File: config.mk
export PLATFORM = ihp-sg13g2
export DESIGN_NAME = battle_roll_unit_flat
export DESIGN_NICKNAME = d
export VERILOG_FILES = /design/src/rtl/battle_pkg.sv /design/src/rtl/battle_roll_unit_if.sv /design/src/rtl/galois_lfsr.sv /design/src/rtl/battle_roll_unit.sv /design/src/flat_wrapper.sv
export SDC_FILE = /design/constraint.sdc
export NUM_CORES = 1
export LEC_CHECK = 0
export ABC_CLOCK_PERIOD_IN_PS = 1500
export BUFFER_PORTS_ARGS = -buffer_cell sg13g2_buf_4
export CAP_MARGIN = 5
export CORE_ASPECT_RATIO = 0.7
export CORE_MARGIN = 24
export CORE_UTILIZATION = 40
export CTS_CLUSTER_SIZE = 6
export DETAILED_ROUTE_END_ITERATION = 16
export GPL_ROUTABILITY_DRIVEN = 0
export GPL_TIMING_DRIVEN = 0
export SETUP_SLACK_MARGIN = 0.5
export SYNTH_ARGS = -nofsm -noshare
export SYNTH_HDL_FRONTEND = slang
export SYNTH_SLANG_ARGS = --single-unit
export TNS_END_PERCENT = 5
File: constraint.sdc
create_clock -name clk -period 1.5 [get_ports clk]
set_clock_uncertainty 0.15 [all_clocks]
set_input_delay 0.225 -clock clk [delete_from_list [all_inputs] [get_ports clk]]
set_output_delay 0.225 -clock clk [all_outputs]
set_load 0.01 [all_outputs]
File: src/rtl/battle_pkg.sv
`default_nettype none
// ============================================================================
//  Module      : battle_pkg
//  Description : Shared types, default constants and helpers for the battle
//                roll datapath (FSM state encoding, LFSR defaults, HP math).
//  Revision    : 1.0 - initial release
// ============================================================================
package battle_pkg;

   // Roll controller states
   typedef enum logic [1:0] {
      IDLE  = 2'd0,
      SPIN  = 2'd1,
      APPLY = 2'd2,
      KO    = 2'd3
   } state_t;

   // Maximal-length 16-bit Galois LFSR defaults
   localparam logic [15:0] DEFAULT_SEED = 16'hACE1;
   localparam logic [15:0] DEFAULT_TAPS = 16'hB400;

   // Saturating subtract: never wraps below zero
   function automatic logic [31:0] hp_sat_sub(input logic [31:0] hp_v,
                                              input logic [31:0] dmg_v);
      return (hp_v > dmg_v) ? (hp_v - dmg_v) : 32'd0;
   endfunction

endpackage
`default_nettype wire

File: src/rtl/battle_roll_unit_if.sv
`default_nettype none
// ============================================================================
//  Module      : battle_roll_unit_if
//  Description : Control/status bundle between a battle controller (master)
//                and the roll unit (slave).
//  Revision    : 1.0 - initial release
// ============================================================================
interface battle_roll_unit_if #(
   parameter int RNG_W  = 16,
   parameter int ROLL_W = 4,
   parameter int HP_W   = 4
) ();
   logic              seed_load;
   logic [RNG_W-1:0]  seed;
   logic              roll_req;
   logic              roll_ready;
   logic [ROLL_W-1:0] threshold;
   logic [HP_W-1:0]   damage;
   logic              hp_reload;
   logic              roll_valid;
   logic [ROLL_W-1:0] roll_value;
   logic              hit;
   logic [HP_W-1:0]   hp;
   logic              ko;

   modport master (
      output seed_load, seed, roll_req, threshold, damage, hp_reload,
      input  roll_ready, roll_valid, roll_value, hit, hp, ko
   );

   modport slave (
      input  seed_load, seed, roll_req, threshold, damage, hp_reload,
      output roll_ready, roll_valid, roll_value, hit, hp, ko
   );
endinterface
`default_nettype wire

File: src/rtl/galois_lfsr.sv
`default_nettype none
// ============================================================================
//  Module      : galois_lfsr
//  Description : Seedable right-shifting Galois LFSR. A zero load value is
//                replaced by SEED so the register can never lock up at zero.
//  Revision    : 1.0 - initial release
// ============================================================================
module galois_lfsr
   import battle_pkg::*;
#(
   parameter int               RNG_W = 16,
   parameter logic [RNG_W-1:0] SEED  = RNG_W'(DEFAULT_SEED),
   parameter logic [RNG_W-1:0] TAPS  = RNG_W'(DEFAULT_TAPS)
) (
   input  logic             clk,
   input  logic             reset,
   input  logic             step,
   input  logic             load,
   input  logic [RNG_W-1:0] load_val,
   output logic [RNG_W-1:0] state
);

   logic [RNG_W-1:0] state_q;

   // Reset to SEED, load (zero mapped to SEED) has priority over stepping
   always_ff @(posedge clk) begin
      if (reset) begin
         state_q <= SEED;
      end else if (load) begin
         state_q <= (load_val == '0) ? SEED : load_val;
      end else if (step) begin
         state_q <= (state_q >> 1) ^ (state_q[0] ? TAPS : '0);
      end
   end

   assign state = state_q;

endmodule
`default_nettype wire

File: src/rtl/battle_roll_unit.sv
`default_nettype none
// ============================================================================
//  Module      : battle_roll_unit
//  Description : Dice roll and HP datapath. Spins an LFSR ROLL_W steps per
//                roll, compares against a threshold, applies saturating
//                damage to HP and flags KO at zero. Reload restores HP.
//  Revision    : 1.0 - initial release
// ============================================================================
module battle_roll_unit
   import battle_pkg::*;
#(
   parameter int               RNG_W   = 16,
   parameter int               ROLL_W  = 4,
   parameter int               HP_W    = 4,
   parameter int               HP_INIT = 9,
   parameter logic [RNG_W-1:0] SEED    = RNG_W'(DEFAULT_SEED),
   parameter logic [RNG_W-1:0] TAPS    = RNG_W'(DEFAULT_TAPS)
) (
   input  logic               clk,
   input  logic               reset,
   battle_roll_unit_if.slave  bus
);

   localparam int              CNT_W    = $clog2(ROLL_W) + 1;
   localparam logic [CNT_W-1:0] CNT_LAST = CNT_W'(ROLL_W - 1);
   localparam logic [HP_W-1:0]  HP_RESET = HP_W'(HP_INIT);

   state_t            state_q;
   logic [CNT_W-1:0]  cnt_q;
   logic [ROLL_W-1:0] roll_value_q;
   logic              hit_q;
   logic              roll_valid_q;
   logic [HP_W-1:0]   hp_q;
   logic              ko_q;

   logic [RNG_W-1:0]  w_lfsr_state;
   logic              w_lfsr_step;
   logic              w_lfsr_load;
   logic              w_unused_lfsr;
   logic [ROLL_W-1:0] roll_value_d;
   logic              hit_d;
   logic [HP_W-1:0]   w_hp_dmg;
   logic [HP_W-1:0]   hp_d;

   // The LFSR only advances while spinning; reseeding is honoured only
   // while no roll is in flight.
   assign w_lfsr_step = (state_q == SPIN);
   assign w_lfsr_load = bus.seed_load && ((state_q == IDLE) || (state_q == KO));

   galois_lfsr #(
      .RNG_W (RNG_W),
      .SEED  (SEED),
      .TAPS  (TAPS)
   ) u_lfsr (
      .clk      (clk),
      .reset    (reset),
      .step     (w_lfsr_step),
      .load     (w_lfsr_load),
      .load_val (bus.seed),
      .state    (w_lfsr_state)
   );

   // Only the low ROLL_W bits form the roll; the rest is LFSR history
   assign w_unused_lfsr = ^w_lfsr_state;

   assign roll_value_d = w_lfsr_state[ROLL_W-1:0];
   assign hit_d        = (roll_value_d > bus.threshold);
   assign w_hp_dmg     = HP_W'(hp_sat_sub(32'(hp_q), 32'(bus.damage)));
   assign hp_d         = hit_d ? w_hp_dmg : hp_q;

   // Roll controller: IDLE -> SPIN (ROLL_W steps) -> APPLY -> IDLE or KO
   always_ff @(posedge clk) begin
      if (reset) begin
         state_q      <= IDLE;
         cnt_q        <= '0;
         roll_value_q <= '0;
         hit_q        <= 1'b0;
         roll_valid_q <= 1'b0;
         hp_q         <= HP_RESET;
         ko_q         <= 1'b0;
      end else begin
         roll_valid_q <= 1'b0;

         // Reload acts in every state; APPLY below skips its HP update
         if (bus.hp_reload) begin
            hp_q <= HP_RESET;
            ko_q <= 1'b0;
         end

         case (state_q)
            IDLE: begin
               if (bus.roll_req && !bus.seed_load) begin
                  state_q <= SPIN;
                  cnt_q   <= '0;
               end
            end
            SPIN: begin
               if (cnt_q == CNT_LAST) begin
                  state_q <= APPLY;
               end else begin
                  cnt_q <= cnt_q + 1'b1;
               end
            end
            APPLY: begin
               roll_value_q <= roll_value_d;
               hit_q        <= hit_d;
               roll_valid_q <= 1'b1;
               if (bus.hp_reload) begin
                  state_q <= IDLE;
               end else begin
                  hp_q <= hp_d;
                  if (hp_d == '0) begin
                     ko_q    <= 1'b1;
                     state_q <= KO;
                  end else begin
                     state_q <= IDLE;
                  end
               end
            end
            KO: begin
               if (bus.hp_reload) begin
                  state_q <= IDLE;
               end
            end
            default: state_q <= IDLE;
         endcase
      end
   end

   assign bus.roll_ready = (state_q == IDLE);
   assign bus.roll_valid = roll_valid_q;
   assign bus.roll_value = roll_value_q;
   assign bus.hit        = hit_q;
   assign bus.hp         = hp_q;
   assign bus.ko         = ko_q;

endmodule
`default_nettype wire
File: src/flat_wrapper.sv
// flat-port wrapper written by rule: the top's interface ports become plain ports
module battle_roll_unit_flat import battle_pkg::*;
#(
   parameter int               RNG_W   = 16,
   parameter int               ROLL_W  = 4,
   parameter int               HP_W    = 4,
   parameter int               HP_INIT = 9,
   parameter logic [RNG_W-1:0] SEED    = RNG_W'(DEFAULT_SEED),
   parameter logic [RNG_W-1:0] TAPS    = RNG_W'(DEFAULT_TAPS)
)
  (clk, reset, bus_seed_load, bus_seed, bus_roll_req, bus_threshold, bus_damage, bus_hp_reload, bus_roll_ready, bus_roll_valid, bus_roll_value, bus_hit, bus_hp, bus_ko);
  battle_roll_unit_if #(.RNG_W(RNG_W), .ROLL_W(ROLL_W), .HP_W(HP_W)) bus_i ();
  input  logic clk;
  input  logic reset;
  input wire logic [$bits(bus_i.seed_load)-1:0] bus_seed_load;
  input wire logic [$bits(bus_i.seed)-1:0] bus_seed;
  input wire logic [$bits(bus_i.roll_req)-1:0] bus_roll_req;
  input wire logic [$bits(bus_i.threshold)-1:0] bus_threshold;
  input wire logic [$bits(bus_i.damage)-1:0] bus_damage;
  input wire logic [$bits(bus_i.hp_reload)-1:0] bus_hp_reload;
  output wire logic [$bits(bus_i.roll_ready)-1:0] bus_roll_ready;
  output wire logic [$bits(bus_i.roll_valid)-1:0] bus_roll_valid;
  output wire logic [$bits(bus_i.roll_value)-1:0] bus_roll_value;
  output wire logic [$bits(bus_i.hit)-1:0] bus_hit;
  output wire logic [$bits(bus_i.hp)-1:0] bus_hp;
  output wire logic [$bits(bus_i.ko)-1:0] bus_ko;
  assign bus_i.seed_load = bus_seed_load;
  assign bus_i.seed = bus_seed;
  assign bus_i.roll_req = bus_roll_req;
  assign bus_i.threshold = bus_threshold;
  assign bus_i.damage = bus_damage;
  assign bus_i.hp_reload = bus_hp_reload;
  assign bus_roll_ready = bus_i.roll_ready;
  assign bus_roll_valid = bus_i.roll_valid;
  assign bus_roll_value = bus_i.roll_value;
  assign bus_hit = bus_i.hit;
  assign bus_hp = bus_i.hp;
  assign bus_ko = bus_i.ko;
  battle_roll_unit #(.RNG_W(RNG_W), .ROLL_W(ROLL_W), .HP_W(HP_W), .HP_INIT(HP_INIT), .SEED(SEED), .TAPS(TAPS)) u_core (.clk(clk), .reset(reset), .bus(bus_i));
endmodule
==> results of run 1 <==
## cells by family (layout without fill, tap and decap cells)
kind of cell              Yosys count  in the layout  synth area share [%]
xor gates and xnor gates            6              6                  2.48
muxes                               7              7                  3.62
other                               1             32                 0.207
DFF                                32             32                  44.7
and+or+nand+nor                   108            108                  26.8
buffers and inverters              28            101                  6.99
AOI/OAI and AO/OA                  52             52                  15.2
## flip-flops by register name (all words and copies together) (netlist names)
signal and flops:
u_core.bus.hp 4, u_core.bus.roll_value 4, u_core.state_q 2, u_core.bus.roll_valid 1
u_core.u_lfsr.state 16, u_core.bus.ko 1, u_core.cnt_q 3, u_core.bus.hit 1
## how the worst max path moves through the flow
stage,start,end,cells past startpoint
global placement,bus_damage[2],u_core.state_q[0],7
detailed placement,u_core.state_q[0],u_core.u_lfsr.state[14],10
CTS,u_core.u_lfsr.state[0],u_core.state_q[1],7
global route,u_core.u_lfsr.state[0],u_core.bus.ko,8
finish,u_core.state_q[0],u_core.u_lfsr.state[0],10
floorplan,u_core.u_lfsr.state[0],u_core.state_q[0],7
## layer usage
metal	GRT usage, %	vias to the layer above	wire, um
Metal1	-	1006	-
Metal2	13.2	837	4060
Metal3	9.37	30	3680
Metal4	0	0	105
Metal5	0	-	0
## placed cells by master, fill, tap and decap left out, types with 12 or more instances in the layout
cell type	netlist	layout
o21ai_1	18	18
nor2_1	31	29
nand2b_1	12	12
nand2_1	21	21
a21oi_1	20	18
tiehi	1	32
nor3_1	12	12
inv_1	15	15
dfrbpq_1	32	28
buf_1	7	25
buf_4	0	50
## cell type report
class / count / area, um^2
Clock buffer: 9 / 131
Fill cell: 476 / 3710
Multi-Input combinational cell: 173 / 1730
Tie cell: 32 / 232
Buffer: 13 / 169
Sequential cell: 32 / 1570
Inverter: 15 / 81.6
Timing Repair Buffer: 64 / 831
## timing repair
item | 4_1_cts | 5_1_grt
resized for setup | 16 | 9
pin swaps | 6 | 9
setup endpoints to repair | 32 | 35
setup buffers | 10 | 5
## metrics by stage
| step | worst slack, ns | TNS, ns | power, W |
|---|---|---|---|
| after floorplan | 0.264 | 0 | 0.00138 |
| after global placement | 0.00526 | 0 | 0.00147 |
| after detailed placement | -0.165 | -0.723 | 0.00148 |
| after CTS | 0.121 | 0 | 0.00191 |
| after global routing | 0.0623 | 0 | 0.00200 |
| final | 0.146 | 0 | 0.00192 |
## report_power, final
group	internal (W)	switching [W]	total, W
clock network	0.000219	0.000204	0.000423
logic	0.000151	0.000136	0.000286
registers	0.00119	0.0000211	0.00121
## worst reg2reg max path, delay by kind of cell (launching register included)
kind / cells / stage delay, ns
DFF: 1 / 0.19
buffers and inverters: 5 / 0.41
and+or+nand+nor: 4 / 0.38
AOI/OAI and AO/OA: 1 / 0.10
==> impl_metrics.ini, run 1 <==
[outcome]
outcome = complete, no violations

[synthesis]
yosysMostFrequentCell = dfrbpq_1
synth.distinct_cells = 29
synthDominantCellAreaShare_pct = 44.7
synth_top_flop_cell = dfrbpq_1
ranking_of_synthesized_cells_by_instance_count = dfrbpq_1, nor2_1, nand2_1, a21oi_1, o21ai_1
synth.top_cells.by_area = dfrbpq_1, nor2_1, a21oi_1
synthDominantAreaCellType = dfrbpq_1
yosys_register_bits = 32
synth_cells = 234
syn_area_per_cell_um2 = 15.0
yosysSeqAreaShare_pct = 44.7
synth_area_um2 = 3510
synth-warning-count = 1

[floorplan]
fp.coreArea_um2 = 8460
die-width_um = 160
die_height_um = 126
fp-row-count = 20
start_util_pct = 41.5
die-area_um2 = 20200
tapcell.inserted = 0
io_pins = 41

[cells_and_area]
stdcell_area_um2 = 4740
synthToLayoutAreaGrowth_pct = 35.4
final_net_count = 369
fraction_of_the_core_area_covered_by_cells_at_the_end_of_the_flow_pct = 56.1
antenna_cells = 0
final_layout_size_suffix_gt1_share_pct = 22.2
final_cells = 338

[power_and_ir_drop]
vdd.ir_drop.worst_mv = 4.86
power.leakage_nw = 260
power-per-cell-area_nw_per_um2 = 405

[critical_path]
most_frequent_cell_on_critical_path = buf_8
timing.reg2reg.worst_path_depth = 10
path_cells = buf_8, buf_8, nor2b_2, nand3b_1, buf_4, buf_8, buf_16, or2_1, o21ai_1, nand2b_1
endpoint_kind = register
worstPathRequired_ns = 1.46
critical_path.top_delay_family = buffers and inverters
regToRegStartpoint = u_core.state_q[0]
crit_path_max_fanout = 8
crit_buf_inv = 5
crit_path_max_incr_delay_ns = 0.19
worstPathArrival_ns = 1.31
critical_path_cell_with_the_highest_stage_delay = dfrbpq_2
r2r-end = u_core.u_lfsr.state[0]
timing_worst_setup_path_type = register to register
cp-start-kind = register
r2r_setup_slack_ns = 0.15

[timing]
final-max-slew-violation-count = 0
relSlewSlack_pct = 90.3
setup-violations-final = 0
number_of_max_fanout_violations_in_the_final_report = 0
max_freq_mhz = 739
grt_setup_unrepaired = true
max_slew.worst_pin.slew_ns = 0.244
layout_min_cycle_time_ns = 1.35
final-hold-violation-count = 0
final.period_utilization_pct = 90.3
finalHoldWorstSlack_ns = 0.0634

[route]
drt-wirelength-per-cell_um = 23.2
post_detailed_routing_wire_length_um = 7840
first_iter_violations = 72
routed-via-count = 1873
first_pass_drt_iterations = 4
drc = 0
vias_per_cell = 5.54
detail-route-antenna-nets = 0

[clocking]
clock_path_buffers = 2
holdBufCountCts = 0
tritoncts = done
cts_made_buffers = 9
cts_max_level = 3
clock_latency_ns = 0.23
cts.clk_slew.worst_paths_ns = 0.04
clkSinkCount = 32
cts-root-buf = buf_4

[placed_design]
hpwl_um = 6220
dpl.cell_count = 314
dpl-instance-area_um2 = 4380
io_buffers = 40

[global_routing]
first_pass_grt_wire_length_um = 12400
grtUsageTotal_pct = 5.53
global_route.overflow_total = 0
initial_antenna_violation_count = 0
number_of_global_route_vias_before_repair = 1975
grt_start_max_net_pins = 9

[worst_hold_path]
whs_path_depth = 3
hold_start = bus_seed[5]
hold-path-endpoint = u_core.u_lfsr.state[5]
hp-class = primary input to register

[job]
cap_viol_max_count = 0
(Power assumes the default switching activity.)
==> run 2, diff against run 1 <==
==> constraint.sdc (replaced) <==
create_clock -name clk -period 1.5 [get_ports clk]
set_clock_uncertainty 0.15 [all_clocks]
set_input_delay 0.225 -clock clk [delete_from_list [all_inputs] [get_ports clk]]
set_output_delay 0.225 -clock clk [all_outputs]
set_load 0.1 [all_outputs]
==> run 2 against run 1 <==
Fmax is 0.80% higher. Combinational power rose by 3%. Sequential share of layout area up 0.13 points. Final cell count is 0.30% lower. Non-clock buffer count is 5 lower. Critical path type unchanged. Worst hold slack gained 0.0045 ns. Clock-buffer cell count is 4 higher. Critical endpoint is now u_core.state_q[1].
==> impl_metrics.ini, run 2 (synthesized netlist as in run 1, its figures left out) <==
[critical_path]
timing.reg2reg.worst_path_depth = 8
cp-start-kind = register
path_cells = buf_8, nor2b_2, a221oi_1, or3_1, a221oi_1, o21ai_1, buf_2, a221oi_1
worstPathRequired_ns = 1.43
endpoint_kind = register
crit_path_max_fanout = 3
timing_worst_setup_path_type = register to register
worstPathArrival_ns = 1.27
most_frequent_cell_on_critical_path = a221oi_1
crit_path_max_incr_delay_ns = 0.19
r2r-end = u_core.state_q[1]
regToRegStartpoint = u_core.u_lfsr.state[0]
critical_path_cell_with_the_highest_stage_delay = dfrbpq_1
r2r_setup_slack_ns = 0.16

[worst_hold_path]
hp-class = primary input to register
whs_path_depth = 3
hold-path-endpoint = u_core.u_lfsr.state[15]
hold_start = bus_seed[15]

[global_routing]
number_of_global_route_vias_before_repair = 1929
initial_antenna_violation_count = 0
first_pass_grt_wire_length_um = 12100
grtUsageTotal_pct = 5.33
global_route.overflow_total = 0
grt_start_max_net_pins = 9

[clocking]
tritoncts = done
cts_made_buffers = 9
cts.clk_slew.worst_paths_ns = 0.04
cts_max_level = 3
clock_path_buffers = 2
holdBufCountCts = 0
clkSinkCount = 32
clock_latency_ns = 0.23
cts-root-buf = buf_4

[power_and_ir_drop]
power-per-cell-area_nw_per_um2 = 417
power.leakage_nw = 263
vdd.ir_drop.worst_mv = 3.81

[cells_and_area]
antenna_cells = 0
synthToLayoutAreaGrowth_pct = 35.0
largest_register_ffs = 16
mostFrequentLayoutCell = buf_4
final_cell_mix = buf_4, tiehi, nor2_1
final_layout_size_suffix_gt1_share_pct = 22.0
final_net_count = 364

[timing]
layout_min_cycle_time_ns = 1.34
final.period_utilization_pct = 89.5
max_freq_mhz = 745
max_slew.worst_pin.slew_ns = 0.256
setup_ws_ns = 0.157
finalHoldWorstSlack_ns = 0.0679
final-max-slew-violation-count = 0
final-hold-violation-count = 0
grt_setup_unrepaired = true
relSlewSlack_pct = 89.8
setup-violations-final = 0
number_of_max_fanout_violations_in_the_final_report = 0

[placed_design]
hpwl_um = 6120
placement.setup.worst_slack_ns = -0.147
io_buffers = 40

[floorplan]
start_util_pct = 41.5
tapcell.inserted = 0
fp.coreArea_um2 = 8460
fp-row-count = 20
die-width_um = 160
die-area_um2 = 20200
io_pins = 41
die_height_um = 126

[route]
first_iter_violations = 76
routed-via-count = 1811
vias_per_cell = 5.37
post_detailed_routing_wire_length_um = 7590
drt-wirelength-per-cell_um = 22.5
first_pass_drt_iterations = 6
drc = 0
detail-route-antenna-nets = 0

[job]
cap_viol_max_count = 0

[outcome]
outcome = complete, no violations
[run 2: cell types whose count changed in the layout (fill, tap and decap cells not counted), sizes merged]
cell,delta
buf,-1
[run 2: layout make-up]
class                      instances  area [um^2]
sequential                        32         1580
tie                               32          232
timing repair buffer              59          809
multi-input combinational        173         1700
buffer                            13          169
clock buffer                      13          160
fill                             468         3720
inverter                          15         81.6
[run 2: worst max path at each step]
stage                      startpoint                 endpoint  depth (start not counted)
2_1_floorplan        u_core.bus.hp[0]        u_core.state_q[0]                          6
3_3_place_gp            bus_damage[2]        u_core.state_q[0]                          7
3_5_place_dp        u_core.state_q[0]  u_core.u_lfsr.state[14]                         10
4_1_cts        u_core.u_lfsr.state[0]        u_core.state_q[1]                          7
5_1_grt        u_core.u_lfsr.state[0]        u_core.state_q[1]                          8
6_report       u_core.u_lfsr.state[0]        u_core.state_q[1]                          8
[run 2: routing by layer]
metal | global-route usage [%] | wire (um)
Metal2 | 12.4 | 3960
Metal3 | 9.25 | 3540
Metal4 | 0 | 86
Metal5 | 0 | 0
[run 2: timing repair]
action,4_1_cts,5_1_grt
setup endpoints to repair,34,40
gates resized for setup,13,4
setup buffers,8,2
pin swaps,9,2
[run 2: through the flow]
stage / power, W / util [%] / cells / TNS (ns) / instance area, um^2
3_3_place_gp: 0.00148 / 51.2 / 305 / 0 / 4330
4_1_cts: 0.00197 / 55.2 / 335 / 0 / 4660
6_report: 0.00197 / 56.0 / 337 / 0 / 4730
3_5_place_dp: 0.00149 / 51.9 / 314 / -0.629 / 4390
2_1_floorplan: 0.00139 / - / 265 / 0 / 3740
5_1_grt: 0.00206 / 56.0 / 337 / 0 / 4730
[run 2: power breakdown]
group / internal (W) / total (W) / switching (W)
registers: 0.00119 / 0.00121 / 0.0000213
logic: 0.000152 / 0.000295 / 0.000143
clock network: 0.000249 / 0.000466 / 0.000217
total: 0.00159 / 0.00197 / 0.000382
[run 2: worst max-delay path: cells and delay by family (launching register included)]
family          cells  cell delay [ns]
compound gates      4             0.44
buf+inv             2             0.16
flops               1             0.19
simple gates        2             0.26
==> run 3, diff against run 2 <==
--- a/config.mk
+++ b/config.mk
@@ -5,10 +5,11 @@
 export SDC_FILE = /design/constraint.sdc
 export NUM_CORES = 1
 export LEC_CHECK = 0
+export ABC_AREA = 1
 export ABC_CLOCK_PERIOD_IN_PS = 1500
 export BUFFER_PORTS_ARGS = -buffer_cell sg13g2_buf_4
 export CAP_MARGIN = 5
-export CORE_ASPECT_RATIO = 0.7
+export CORE_ASPECT_RATIO = 0.75
 export CORE_MARGIN = 24
 export CORE_UTILIZATION = 40
 export CTS_CLUSTER_SIZE = 6
==> run 3 against run 2 <==
Clock power fell by 2%. Setup slack got worse by 0.015 ns. Clock-buffer cell count stayed put. Global-route usage about the same. Non-clock buffer count grew 4. Synthesized cell count rose by 9.8%. Synthesized area rose by 0.16%. First-iteration DRC count shrank 12%. Sequential cell count stayed put. Total power increased by 2.4%. Die area shrank 0.14%.
==> impl_metrics.ini, run 3 <==
[route]
drc = 0
first_iter_violations = 67
post_detailed_routing_wire_length_um = 7540
vias_per_cell = 5.15
first_pass_drt_iterations = 4
drt-wirelength-per-cell_um = 20.4
detail-route-antenna-nets = 0
routed-via-count = 1905

[critical_path]
worstPathArrival_ns = 1.31
crit_path_max_incr_delay_ns = 0.22
critical_path_cell_with_the_highest_stage_delay = dfrbpq_2
timing.reg2reg.worst_path_depth = 11
most_frequent_cell_on_critical_path = buf_1
crit_path_max_fanout = 5
endpoint_kind = register
path_cells = xnor2_1, buf_1, buf_1, buf_1, buf_1, nor2_1, nor2b_2, nor3_2, nand2_2, buf_1, a21oi_2
worstPathRequired_ns = 1.45
cp-start-kind = register
timing_worst_setup_path_type = register to register

[floorplan]
fp.coreArea_um2 = 8160
fp-row-count = 20
die-area_um2 = 20200
die_height_um = 129
die-width_um = 156
start_util_pct = 43.0
io_pins = 41
tapcell.inserted = 0

[timing]
number_of_max_fanout_violations_in_the_final_report = 0
setup-violations-final = 0
total_negative_setup_slack_ns = 0
final.period_utilization_pct = 90.5
final-hold-violation-count = 0
grt_setup_unrepaired = true
layout_min_cycle_time_ns = 1.36
max_slew.worst_pin.slew_ns = 0.365
max_freq_mhz = 736
relSlewSlack_pct = 85.5
final-max-slew-violation-count = 0

[worst_hold_path]
whs_path_depth = 3
hp-class = primary input to register

[placed_design]
io_buffers = 40
hpwl_um = 5940
dpl.cell_count = 337

[power_and_ir_drop]
vdd.ir_drop.worst_mv = 5.90
p_sw_share_pct = 21.2
cellInternalPower_w = 0.00159
power-per-cell-area_nw_per_um2 = 423
share_comb_of_total_power_pct = 16.4
reported_net_switching_power_w = 0.000428
power.clock.fraction_pct = 22.6
sequential_power_share_pct = 61.0
power.leakage_nw = 230

[synthesis]
synth_xor_area_share_pct = 2.48
synth_comb_area_leader = simple AND/OR/NAND/NOR gates
synthDominantAreaCellType = dfrbpq_1
synth.top_cells.by_area = dfrbpq_1, o21ai_1, a21oi_1
ranking_of_synthesized_cells_by_instance_count = o21ai_1, nand2_1, a21oi_1, dfrbpq_1, inv_1
post_synth_mux_area_share_pct = 0
synth_area_um2 = 3510
synth_compound_gate_area_share_pct = 18.6
synthDominantCellAreaShare_pct = 44.7
synth_cells = 257
synth-warning-count = 1
synth.distinct_cells = 25
syn_area_per_cell_um2 = 13.7
yosysMostFrequentCell = o21ai_1
yosysSeqAreaShare_pct = 44.7
simple_gate_share_of_the_synthesized_area_pct = 27.2
synth_top_flop_cell = dfrbpq_1
yosys_register_bits = 32

[clocking]
cts.clk_slew.worst_paths_ns = 0.04
cts_made_buffers = 9
clock_latency_ns = 0.22
tritoncts = done
clock_path_buffers = 2
cts-root-buf = buf_4
clkSinkCount = 32
cts_max_level = 3

[cells_and_area]
mostFrequentLayoutCell = buf_4
synthToLayoutAreaGrowth_pct = 36.0
final_layout_size_suffix_gt1_share_pct = 28.1
final_net_count = 397
final_cell_mix = buf_4, o21ai_1, tiehi
antenna_cells = 0
final_cells = 370
fraction_of_the_core_area_covered_by_cells_at_the_end_of_the_flow_pct = 58.5
largest_register_ffs = 16

[job]
cap_viol_max_count = 0

[global_routing]
grt_start_max_net_pins = 9
global_route.overflow_total = 0
first_pass_grt_wire_length_um = 11900
number_of_global_route_vias_before_repair = 2006
initial_antenna_violation_count = 0
grtUsageTotal_pct = 5.35

[outcome]
outcome = complete, no violations
-- run 3: cell types whose count changed in the layout (fill, tap and decap cells not counted), sizes merged, moves of 4 or more --
cell	delta
a21oi	+13
a221oi	-10
buf	+4
inv	+16
mux2	-7
nand2	+26
nand2b	-9
nand3	+10
nor3	-9
nor4	-4
o21ai	+18
or2	-5
-- run 3: what timing repair did --
| item | in CTS | in global routing |
|---|---|---|
| endpoints found under the hold margin | 0 | 0 |
| endpoints found under the setup margin | 34 | 40 |
| pin swaps | 4 | 6 |
| setup buffers | 14 | 6 |
| gates resized for setup | 16 | 2 |
| hold buffers | 0 | 0 |
-- run 3: cell type report --
type	count	area (um^2)
multi-input cells	186	1720
inverters	31	183
tie cells	32	232
flip-flops and latches	32	1580
repair buffers	69	842
clock buffers	13	160
plain buffers	7	58.1
fillers	501	3390
-- run 3: critical path: cells and delay by family, from the launching register on --
kind | cells | cell delay (ns)
buffers and inverters | 5 | 0.38
AND/OR/NAND/NOR | 4 | 0.28
XOR/XNOR | 1 | 0.15
AO/OA/AOI/OAI | 1 | 0.05
flip-flops | 1 | 0.22
-- run 3: per-layer routing --
metal / vias up / GRT usage [%] / part of all wire (%) / routed length (um)
Metal1: 1063 / - / - / -
Metal2: 821 / 11.9 / 50 / 3750
Metal3: 21 / 9.71 / 49 / 3720
Metal4: 0 / 0 / 0.92 / 69
Metal5: - / 0 / 0 / 0
-- run 3: cells by family (layout without fill, tap and decap cells) --
family	Yosys count	in the layout
XOR/XNOR	6	6
buffers and inverters	38	120
flip-flops	32	32
AO/OA/AOI/OAI	71	71
AND/OR/NAND/NOR	109	109
other	1	32
-- run 3: per-stage QoR --
stage	worst slack, ns	instance area [um^2]	hold slack [ns]	total power [W]
after detailed placement	-0.106	4390	0.121	0.00154
final	0.142	4780	0.0619	0.00202
after global placement	0.0396	4330	0.124	0.00153
after global routing	0.0666	4780	0.0516	0.00211
after floorplan	0.120	3750	0.108	0.00143
after CTS	0.196	4720	0.0507	0.00202
-- run 3: power groups by stage --
stage	registers [W]	clock network (W)	logic [W]
global placement	0.00124	0	0.000292
finish	0.00123	0.000457	0.000331
detailed placement	0.00124	0	0.000301
CTS	0.00123	0.000468	0.000326
floorplan	0.00125	0	0.000180
global route	0.00124	0.000506	0.000367
-- run 3: worst paths after layout --
check                                       from                      to  slack (ns)
worst max-delay path            u_core.bus.hp[0]       u_core.state_q[0]        0.14
worst min-delay path                 bus_seed[9]  u_core.u_lfsr.state[9]        0.06
worst max register to register  u_core.bus.hp[0]       u_core.state_q[0]        0.14
worst min register to register   u_core.cnt_q[2]         u_core.cnt_q[2]        0.13
